## src/rtl/mem_arbiter.sv

```systemverilog
// mem_arbiter: shares the single memory-controller command port between the
// instruction-side and data-side miss paths of the MMU.
// One side is granted per transaction; the command is issued with a
// valid/ready handshake, the arbiter waits for tx_done and then returns a
// one-cycle done pulse to the winning side.
// Optional feature macro: MEM_ARB_RR_EN
//   defined   -> round-robin between the sides when both request together
//   undefined -> fixed priority, the D-side always wins a tie
module mem_arbiter #(
    parameter int ADDR_W = 32
) (
    input  logic              clk,
    input  logic              rst_n,
    input  logic              i_req,
    input  logic [ADDR_W-1:0] i_addr,
    input  logic [2:0]        i_trd,
    output logic              i_done,
    input  logic              d_req,
    input  logic              d_we,
    input  logic [ADDR_W-1:0] d_addr,
    input  logic [2:0]        d_trd,
    output logic              d_done,
    input  logic              ready,
    input  logic              tx_done,
    output logic [1:0]        mem_op,
    output logic [63:0]       cpu_addr,
    output logic [2:0]        cur_trd,
    output logic              busy
);

    typedef enum logic [1:0] {
        ST_IDLE  = 2'd0,
        ST_ISSUE = 2'd1,
        ST_BUSY  = 2'd2,
        ST_DONE  = 2'd3
    } state_t;

    localparam logic [1:0] OP_IDLE  = 2'b00;
    localparam logic [1:0] OP_READ  = 2'b01;
    localparam logic [1:0] OP_WRITE = 2'b11;

    state_t      r_state;
    state_t      w_nextState;

    logic        r_sideD;
    logic [1:0]  r_memOp;
    logic [63:0] r_cpuAddr;
    logic [2:0]  r_curTrd;
    logic        r_iDone;
    logic        r_dDone;
    logic        r_busy;

    logic        w_grant;
    logic        w_grantD;
    logic        w_tieD;
    logic [1:0]  w_grantOp;
    logic [63:0] w_grantAddr;
    logic [2:0]  w_grantTrd;
    logic [1:0]  w_nextMemOp;

`ifdef MEM_ARB_RR_EN
    logic r_lastD;

    // Remember which side won the most recent grant so a tie goes to the other side
    always_ff @(posedge clk or negedge rst_n) begin
        if (!rst_n) begin
            r_lastD <= 1'b1;
        end else if (w_grant) begin
            r_lastD <= w_grantD;
        end
    end

    assign w_tieD = ~r_lastD;
`else
    assign w_tieD = 1'b1;
`endif

    assign w_grantOp   = (w_grantD && d_we) ? OP_WRITE : OP_READ;
    assign w_grantAddr = w_grantD ? 64'(d_addr) : 64'(i_addr);
    assign w_grantTrd  = w_grantD ? d_trd : i_trd;

    // Next-state logic, grant decision and next value of the registered command
    always_comb begin
        w_nextState = r_state;
        w_grant     = 1'b0;
        w_grantD    = 1'b0;
        w_nextMemOp = OP_IDLE;
        case (r_state)
            ST_IDLE: begin
                if (i_req || d_req) begin
                    w_grant     = 1'b1;
                    w_grantD    = (i_req && d_req) ? w_tieD : d_req;
                    w_nextState = ST_ISSUE;
                end
            end
            ST_ISSUE: begin
                if (ready) begin
                    w_nextState = ST_BUSY;
                end
            end
            ST_BUSY: begin
                if (tx_done) begin
                    w_nextState = ST_DONE;
                end
            end
            ST_DONE: begin
                w_nextState = ST_IDLE;
            end
            default: begin
                w_nextState = ST_IDLE;
            end
        endcase
        if (w_grant) begin
            w_nextMemOp = w_grantOp;
        end else if (w_nextState == ST_ISSUE) begin
            w_nextMemOp = r_memOp;
        end
    end

    // State register plus registered outputs; transaction fields latch on grant
    always_ff @(posedge clk or negedge rst_n) begin
        if (!rst_n) begin
            r_state   <= ST_IDLE;
            r_sideD   <= 1'b0;
            r_memOp   <= OP_IDLE;
            r_cpuAddr <= 64'h0;
            r_curTrd  <= 3'd0;
            r_iDone   <= 1'b0;
            r_dDone   <= 1'b0;
            r_busy    <= 1'b0;
        end else begin
            r_state <= w_nextState;
            r_memOp <= w_nextMemOp;
            r_busy  <= (w_nextState != ST_IDLE);
            r_iDone <= (w_nextState == ST_DONE) && !r_sideD;
            r_dDone <= (w_nextState == ST_DONE) && r_sideD;
            if (w_grant) begin
                r_sideD   <= w_grantD;
                r_cpuAddr <= w_grantAddr;
                r_curTrd  <= w_grantTrd;
            end
        end
    end

    assign mem_op   = r_memOp;
    assign cpu_addr = r_cpuAddr;
    assign cur_trd  = r_curTrd;
    assign i_done   = r_iDone;
    assign d_done   = r_dDone;
    assign busy     = r_busy;

endmodule
```

## config.mk

```make
export PLATFORM = asap7
export DESIGN_NAME = mem_arbiter
export DESIGN_NICKNAME = d
export VERILOG_FILES = /design/src/rtl/mem_arbiter.sv
export SDC_FILE = /design/constraint.sdc
export NUM_CORES = 1
export LEC_CHECK = 0
export BUFFER_PORTS_ARGS = -buffer_cell BUFx3_ASAP7_75t_R
export CELL_PAD_IN_SITES_DETAIL_PLACEMENT = 0
export CELL_PAD_IN_SITES_GLOBAL_PLACEMENT = 1
export CORE_ASPECT_RATIO = 1.5
export CORE_MARGIN = 2.5
export CORE_UTILIZATION = 38
export CORNER = BC
export DETAILED_ROUTE_END_ITERATION = 10
export PLACE_DENSITY = 0.95
export SYNTH_ARGS = -nofsm -noshare
export SYNTH_HDL_FRONTEND = slang
export SYNTH_SLANG_ARGS = --single-unit
```

## constraint.sdc

```tcl
# times in ps, capacitances in fF
create_clock -name clk -period 320 [get_ports clk]
set_input_delay 48 -clock clk [delete_from_list [all_inputs] [get_ports clk]]
set_output_delay 48 -clock clk [all_outputs]
set_load 10 [all_outputs]
```

==> results of run 1 <==
==> where the power goes <==
group          total, mW  leakage (nW)  internal [mW]  switching, mW
Sequential         0.439          5.18          0.354         0.0851
Combinational      0.988          18.5          0.351          0.637
Clock              0.167          1.07          0.100         0.0661
==> metal layers <==
| layer | wire length, um | vias to the layer above |
|---|---|---|
| M1 | - | 1102 |
| M2 | 325 | 1381 |
| M3 | 406 | 198 |
| M4 | 136 | 97 |
| M5 | 149 | 0 |
| M6 | 0 | 0 |
| M7 | 0 | - |
==> cells by family (layout without fill, tap and decap cells) <==
family                 count (synthesis)  count (layout)  share of synthesized area [%]
other                                  2              75                          0.230
AOI/OAI and AO/OA                     77              77                           24.8
buffers and inverters                128             205                           20.7
DFF                                   43              43                           42.9
and+or+nand+nor                       47              47                           11.4
==> worst paths after layout <==
kind                                     end  slack (ps)  cells past startpoint
worst min-delay path            cpu_addr[26]          14                      1
worst max register to register  cpu_addr[27]         109                      4
worst min register to register   cpu_addr[9]          39                      1
worst max-delay path            cpu_addr[27]         109                      4
max in group asynchronous       cpu_addr[13]         279                      1
min in group clk                cpu_addr[20]          18                      3
==> critical path: stages, from the launching register on <==
cell	delay, ps
DFFASRHQNx1	66
AND2x2	28
OAI21x1	12
BUFx3	50
AOI22x1	25
==> per-stage QoR <==
stage | utilization, % | setup slack, ps | cells
after floorplan | - | 165 | 370
after global placement | 51.7 | 122 | 527
after detailed placement | 51.7 | 117 | 527
after CTS | 52.9 | 114 | 535
after global routing | 52.9 | 104 | 535
final | 52.9 | 109 | 535
==> flip-flops by register name, indices dropped and copies added (netlist names) <==
signal,cells
cpu_addr,32
cur_trd,3
mem_op,2
r_state,2
busy,1
d_done,1
i_done,1
r_sideD,1
==> cell usage after synthesis, types with 2 or more instances <==
library cell and number:
AND2x2 5, AND3x1 3, AO21x1 3, AOI22x1 35
BUFx2 35, BUFx3 2, BUFx6f 10, DFFASRHQNx1 43
INVx1 79, NAND2x1 36, OA21x2 35, OAI21x1 2
==> cell type report <==
class                           count  area share, %
Tie cell                           75           6.44
Clock buffer                        8           2.38
Timing Repair Buffer              118           20.4
Multi-Input combinational cell    124           27.0
Inverter                           79           6.79
Tap cell                           88           5.04
Sequential cell                    43           32.0
==> cell usage in the layout, fill, tap and decap left out <==
master and count:
AOI22x1 35, TIELOx1 32, AO32x1 1, AO21x1 3, NAND2x1 36, INVx1 79, NAND3x2 1, AND3x1 3
BUFx4 5, OA21x2 35, OAI21x1 2, BUFx12 3, OA211x2 1, AND2x2 5, NOR2x1 1, TIEHIx1 43
BUFx6f 1, DFFASRHQNx1 43, BUFx3 117, OR3x2 1
==> flow_summary.yaml, run 1 <==
sta:
  setup_viol: 0
  max_slew_margin_pct: 60.3
  worstMarginPinSlew_ps: 127
  holdWs_ps: 13.8
  maxSlewViolCount: 0
  clock_skew_ps: 2.40
  fin_crit_sh_pct: 66.0
  fmax_ghz: 4.73
  hold_violations: 0
  min_period_ps: 211
  tns_ps: 0
  rsz0062_at_grt: "false"
finish:
  fill_cells: 558
  layout.nets: 523
  syn2layout_area_growth_pct: 34.0
  antennaDiodeCount: 0
  fin_area_sq_um: 50.9
  multi_input_area_sq_um: 13.7
  regArea_sq_um: 16.3
  drive_gt1_share_pct: 37.8
clock_tree:
  cts_buffers: 5
  clock-sinks: 43
  postCtsHoldBufs: 0
  clockBufferDepth: 2
  insertion_delay_ps: 42
  cts_tree: "done"
  h-tree-depth: 2
  root_buffer: "BUFx4"
  cts_setup_buffers: 0
  clkTransAtPathRegs_ps: 18
  cts_resized: 0
logic_synthesis:
  syn-cell-area_sq_um: 38.0
  syn_inst: 297
  synth.avg_cell_area_sq_um: 0.128
  synth_top_area_share_pct: 42.9
  synth-seq-cells: 43
  yosysTopAreaCell: "DFFASRHQNx1"
  synth_ff_type: "DFFASRHQNx1"
  async_reset_ff_share_pct: 100
  yosysWarnings: 1
  yosysSeqAreaShare_pct: 42.9
  synth_cell_types: 21
  synth_area_leaders: "DFFASRHQNx1 (43%), AOI22x1 (13%), OA21x2 (9.4%)"
grt:
  grt.total_usage_pct: 5.37
  grt_use_m2_pct: 9.36
  grt_pass1_wl_um: 1540
  grt_max_degree: 72
  grt_most_used_layer: "M2"
  gr-total-overflow: 0
  grt_pass1_vias: 2800
  grt_use_m3_pct: 8.95
  m4_usage_pct: 3.86
setup_path:
  start_kind: "register"
  critPathKind: "register to register"
  arrival_ps: 238
  cp-end-kind: "register"
  r2r_start: "r_state[0]"
  path_max_fanout: 35
  crit_required_ps: 347
  worstSetupStartpoint: "r_state[0]"
drt:
  drc: 0
  dr_total_vias: 2778
  vias_per_cell: 5.19
  routedWlPerCell_um: 1.90
  dr.pass1.iters: 2
  drt_iter0_drc: 57
  ant_nets: 0
  wl_um: 1020
placement:
  dpl_cell_area_sq_um: 49.7
  io_buffers: 116
  hpwl_um: 846
  gp_congestion: 0.513
run_status:
  status: "finished clean"
power_and_ir_drop:
  max-vdd-ir-drop_uv: 5830
  cellLeakagePower_nw: 24.8
  powerDensity_nw_per_um2: 31300
  power.total_mw: 1.59
floorplan:
  start_util_pct: 39.5
  core_area_sq_um: 96.2
  die-area_sq_um: 227
  row_count: 44
  die_width_um: 13.2
  dieHeight_um: 17.2
  ios: 149
job:
  cap_violations: 0
hold_path:
  min_path_type: "primary input to async pin"
No activity file was read; power rests on OpenSTA's default activity.
==> run 2, diff against run 1 <==
--- a/config.mk
+++ b/config.mk
@@ -10,10 +10,10 @@
 export CELL_PAD_IN_SITES_GLOBAL_PLACEMENT = 1
 export CORE_ASPECT_RATIO = 1.5
 export CORE_MARGIN = 2.5
-export CORE_UTILIZATION = 38
+export CORE_UTILIZATION = 35
 export CORNER = BC
 export DETAILED_ROUTE_END_ITERATION = 10
-export PLACE_DENSITY = 0.95
+export PLACE_DENSITY = 0.91
 export SYNTH_ARGS = -nofsm -noshare
 export SYNTH_HDL_FRONTEND = slang
 export SYNTH_SLANG_ARGS = --single-unit
==> constraint.sdc (replaced) <==
# times in ps, capacitances in fF
create_clock -name clk -period 210 [get_ports clk]
set_input_delay 31.5 -clock clk [delete_from_list [all_inputs] [get_ports clk]]
set_output_delay 31.5 -clock clk [all_outputs]
set_load 10 [all_outputs]
==> run 2 against run 1 <==
Compared with the run above:
- routed wire length up 3.8%
- clock skew fell by 0.20 ps
- non-clock buffer count up 6
- critical path type unchanged
- critical endpoint is now cpu_addr[28]
- highest routed layer unchanged
==> flow_summary.yaml, run 2 (synthesis gave the netlist of run 1 again) <==
sta:
  rsz0062_at_grt: "false"
  clock_skew_ps: 2.21
  tns_ps: 0
  setup_viol: 0
  hold_violations: 0
  worstMarginPinSlew_ps: 103
  maxSlewViolCount: 0
  fin_crit_sh_pct: 90.3
  fmax_ghz: 5.27
  min_period_ps: 190
  max_slew_margin_pct: 67.8
finish:
  fin_area_sq_um: 50.9
  syn2layout_area_growth_pct: 34.0
  final_common_cell: "BUFx3"
  layout_common_cells: "BUFx3 (121), INVx1 (79), DFFASRHQNx1 (43), TIEHIx1 (43), NAND2x1 (36)"
  final_core_util_pct: 48.7
  largest_reg_flops: 32
  instances_no_fill: 543
  antennaDiodeCount: 0
  layout.nets: 529
  drive_gt1_share_pct: 38.4
clock_tree:
  clockBufferDepth: 2
  cts_tree: "done"
  clock-sinks: 43
  insertion_delay_ps: 42
  h-tree-depth: 2
  cts_buffers: 5
  clkTransAtPathRegs_ps: 17
  root_buffer: "BUFx4"
  cts_resized: 0
grt:
  grt_pass1_wl_um: 1570
  grt_pass1_vias: 2888
  grt_use_m3_pct: 9.20
  m4_usage_pct: 4.42
  gr-total-overflow: 0
  grt_max_degree: 44
  grt_most_used_layer: "M3"
  grt.total_usage_pct: 5.26
  grt_use_m2_pct: 8.67
setup_path:
  r2r_start: "r_state[0]"
  max_stage_delay_ps: 72
  critPathKind: "register to register"
  reg2reg_slack_ps: 20
  crit_family: "compound AO/OA/AOI/OAI gates"
  path_depth: 3
  start_kind: "register"
  arrival_ps: 218
  worstSetupStartpoint: "r_state[0]"
  reg2reg_to: "cpu_addr[28]"
  crit_required_ps: 238
  cp_slowest_cell: "OA211x2"
  worstPathCellList: "OA211x2 > OA21x2 > AOI22x1"
  critPathBufInv: 0
  path_max_fanout: 37
  r2r_cells: 3
  cp-end-kind: "register"
placement:
  io_buffers: 116
  hpwl_um: 890
  post-place-cells: 535
  dpl_cell_area_sq_um: 50.2
  gp_congestion: 0.539
drt:
  ant_nets: 0
  dr_total_vias: 2857
  dr.pass1.iters: 2
  routedWlPerCell_um: 1.95
  drc: 0
  drt_iter0_drc: 125
  wl_um: 1060
  vias_per_cell: 5.26
floorplan:
  ios: 149
  start_util_pct: 36.3
  row_count: 46
  dieHeight_um: 17.8
  core_area_sq_um: 105
  die-area_sq_um: 240
  die_width_um: 13.5
run_status:
  status: "finished clean"
job:
  cap_violations: 0
power_and_ir_drop:
  cellLeakagePower_nw: 24.6
  max-vdd-ir-drop_uv: 7070
  powerDensity_nw_per_um2: 46100
  power.total_mw: 2.35
hold_path:
  min_path_type: "primary input to async pin"
## run 2: changes by cell type in the layout (fill, tap and decap cells not counted), sizes merged
cell and delta:
BUF +4
## run 2: repair_timing
action,CTS,global route
setup buffers,0,0
hold buffers,0,2
hold endpoints to repair,0,2
## run 2: cell type report
class                   count  area, sq um
clock buffers               6        0.583
fillers                   583         53.7
inverters                  79         3.46
well taps                  92         2.68
multi-input cells         124         13.7
tie cells                  75         3.28
flip-flops and latches     43         16.3
repair buffers            124         10.9
## run 2: layer usage
metal / up-vias / wire length [um]
M7: - / 0
M6: 0 / 0
M5: 0 / 132
M4: 101 / 177
M3: 219 / 441
M2: 1425 / 306
M1: 1112 / -
## run 2: report_power, final
part           leakage, nW  internal, mW  switching (mW)  total, mW
clock                0.424        0.0636          0.0942      0.158
combinational         19.0         0.541           0.990       1.53
sequential            5.18         0.540           0.120      0.660
## run 2: per-stage QoR
stage          setup slack (ps)  hold slack [ps]
2_1_floorplan              55.0             14.6
3_3_place_gp               27.0             38.2
3_5_place_dp               25.5             38.5
4_1_cts                    23.5            0.747
5_1_grt                    15.0           0.0312
6_report                   20.3            0.702
## run 2: worst max path at each step
stage,slack [ps],endpoint
final,20,cpu_addr[28]
after global routing,15,cpu_addr[28]
after CTS,23,cpu_addr[28]
after detailed placement,26,cur_trd[2]
after global placement,27,cpu_addr[28]
after floorplan,55,cpu_addr[6]
## run 2: worst register-to-register path: cells and delay by family (launching register included)
family / cells / stage delay [ps]
AO/OA/AOI/OAI: 3 / 119
flip-flops: 1 / 57
==> run 3, diff against run 2 <==
--- a/config.mk
+++ b/config.mk
@@ -9,11 +9,12 @@
 export CELL_PAD_IN_SITES_DETAIL_PLACEMENT = 0
 export CELL_PAD_IN_SITES_GLOBAL_PLACEMENT = 1
 export CORE_ASPECT_RATIO = 1.5
-export CORE_MARGIN = 2.5
-export CORE_UTILIZATION = 35
+export CORE_MARGIN = 0.75
+export CORE_UTILIZATION = 36
 export CORNER = BC
+export CTS_BUF_LIST = BUFx2_ASAP7_75t_R
 export DETAILED_ROUTE_END_ITERATION = 10
-export PLACE_DENSITY = 0.91
+export PLACE_DENSITY = 0.92
 export SYNTH_ARGS = -nofsm -noshare
 export SYNTH_HDL_FRONTEND = slang
 export SYNTH_SLANG_ARGS = --single-unit
==> run 3 against run 2 <==
Compared with the run above:
- worst hold slack improved by 1.9 ps
- final area increased by 4.7%
- fmax is 1.1% lower
==> flow_summary.yaml, run 3 (synthesis gave the netlist of run 1 again) <==
finish:
  largest_reg_flops: 32
  drive_gt1_share_pct: 42.6
  layout.nets: 560
  final_common_cell: "BUFx3"
  layout_common_cells: "BUFx3 (121), INVx1 (79), DFFASRHQNx1 (43), TIEHIx1 (43)"
  syn2layout_area_growth_pct: 40.3
  antennaDiodeCount: 0
  instances_no_fill: 576
sta:
  worstMarginPinSlew_ps: 104
  maxSlewViolCount: 0
  fmax_ghz: 5.21
  clock_skew_ps: 3.56
  fin_crit_sh_pct: 91.4
  hold_violations: 0
  rsz0062_at_grt: "false"
  min_period_ps: 192
  tns_ps: 0
  max_slew_margin_pct: 67.4
  setup_viol: 0
floorplan:
  start_util_pct: 36.5
  dieHeight_um: 14.1
  die-area_sq_um: 139
  ios: 149
  row_count: 46
  die_width_um: 9.89
  core_area_sq_um: 104
setup_path:
  cp-end-kind: "register"
  start_kind: "register"
  cp_slowest_cell: "DFFASRHQNx1"
  worstPathCellList: "OA211x2 > BUFx3 > OA21x2 > AOI22x1"
  path_max_fanout: 25
  r2r_cells: 4
  max_stage_delay_ps: 69
  r2r_start: "r_state[1]"
  crit_required_ps: 237
  reg2reg_to: "cpu_addr[3]"
  arrival_ps: 219
  critPathKind: "register to register"
  reg2reg_slack_ps: 18
  endpoint: "cpu_addr[3]"
  worstSetupStartpoint: "r_state[1]"
power_and_ir_drop:
  max-vdd-ir-drop_uv: 8490
  powerDensity_nw_per_um2: 43900
  power.total_mw: 2.34
  cellLeakagePower_nw: 26.1
placement:
  io_buffers: 116
  hpwl_um: 632
  gp_congestion: 0.541
  post-place-cells: 537
clock_tree:
  h-tree-depth: 2
  clockBufferDepth: 2
  clkTransAtPathRegs_ps: 30
  insertion_delay_ps: 40
  cts_tree: "done"
  root_buffer: "BUFx2"
  cts_resized: 0
  clock-sinks: 43
  cts_buffers: 5
job:
  cap_violations: 0
drt:
  drc: 0
  dr_total_vias: 3008
  dr.pass1.iters: 3
  vias_per_cell: 5.22
  routedWlPerCell_um: 1.41
  drt_iter0_drc: 31
  ant_nets: 0
  wl_um: 813
grt:
  gr-total-overflow: 0
  grt_pass1_vias: 3035
  grt_max_degree: 44
  grt_pass1_wl_um: 1280
  grt.total_usage_pct: 7.17
run_status:
  status: "finished clean"
hold_path:
  min_path_type: "primary input to register"
  min_path_cells: 3
-- run 3: final cells by class --
cell class,instances,area [sq um]
clock inverters,3,0.190
repair buffers,155,13.3
well taps,92,2.68
multi-input cells,124,13.7
fillers,545,50.7
flip-flops and latches,43,16.3
tie cells,75,3.28
clock buffers,5,0.365
inverters,79,3.46
-- run 3: worst min-delay path by stage --
stage                 start      endpoint
4_1_cts          i_addr[12]  cpu_addr[12]
2_1_floorplan         rst_n          busy
3_5_place_dp    cpu_addr[6]   cpu_addr[6]
6_report         i_addr[14]  cpu_addr[14]
5_1_grt           i_addr[4]   cpu_addr[4]
3_3_place_gp   cpu_addr[16]  cpu_addr[16]
-- run 3: worst max-delay path: cells and delay by family (launching register included) --
family                 cells  cell delay (ps)
buffers and inverters      1               28
flip-flops                 1               69
AO/OA/AOI/OAI              3               75
-- run 3: where the power goes --
part           leakage, nW  switching, mW  internal [mW]  total, mW
Combinational         20.6          0.982          0.551       1.53
Sequential            5.18          0.127          0.539      0.665
Clock                0.332          0.104         0.0385      0.143
Total                 26.1           1.21           1.13       2.34
-- run 3: per-stage QoR --
step	utilization, %	setup slack, ps	hold WS, ps	area (sq um)
2_1_floorplan	-	55.0	14.6	41.2
3_3_place_gp	48.6	29.2	38.3	50.5
3_5_place_dp	48.6	27.3	38.4	50.5
4_1_cts	49.9	21.1	0.0190	51.8
5_1_grt	51.3	13.9	0.101	53.3
6_report	51.3	18.1	2.56	53.3
-- run 3: what timing repair did --
item,4_1_cts,5_1_grt
hold buffers,11,20
hold endpoints to repair,11,20
setup buffers,0,0
-- run 3: per-layer routing --
layer | global-route usage, % | wire (um) | up-vias
M1 | - | - | 1176
M4 | 2.77 | 77 | 86
M6 | 0 | 0 | 0
M2 | 13.4 | 268 | 1534
M7 | 0 | 0 | -
M5 | 4.46 | 76 | 0
M3 | 14.6 | 391 | 212
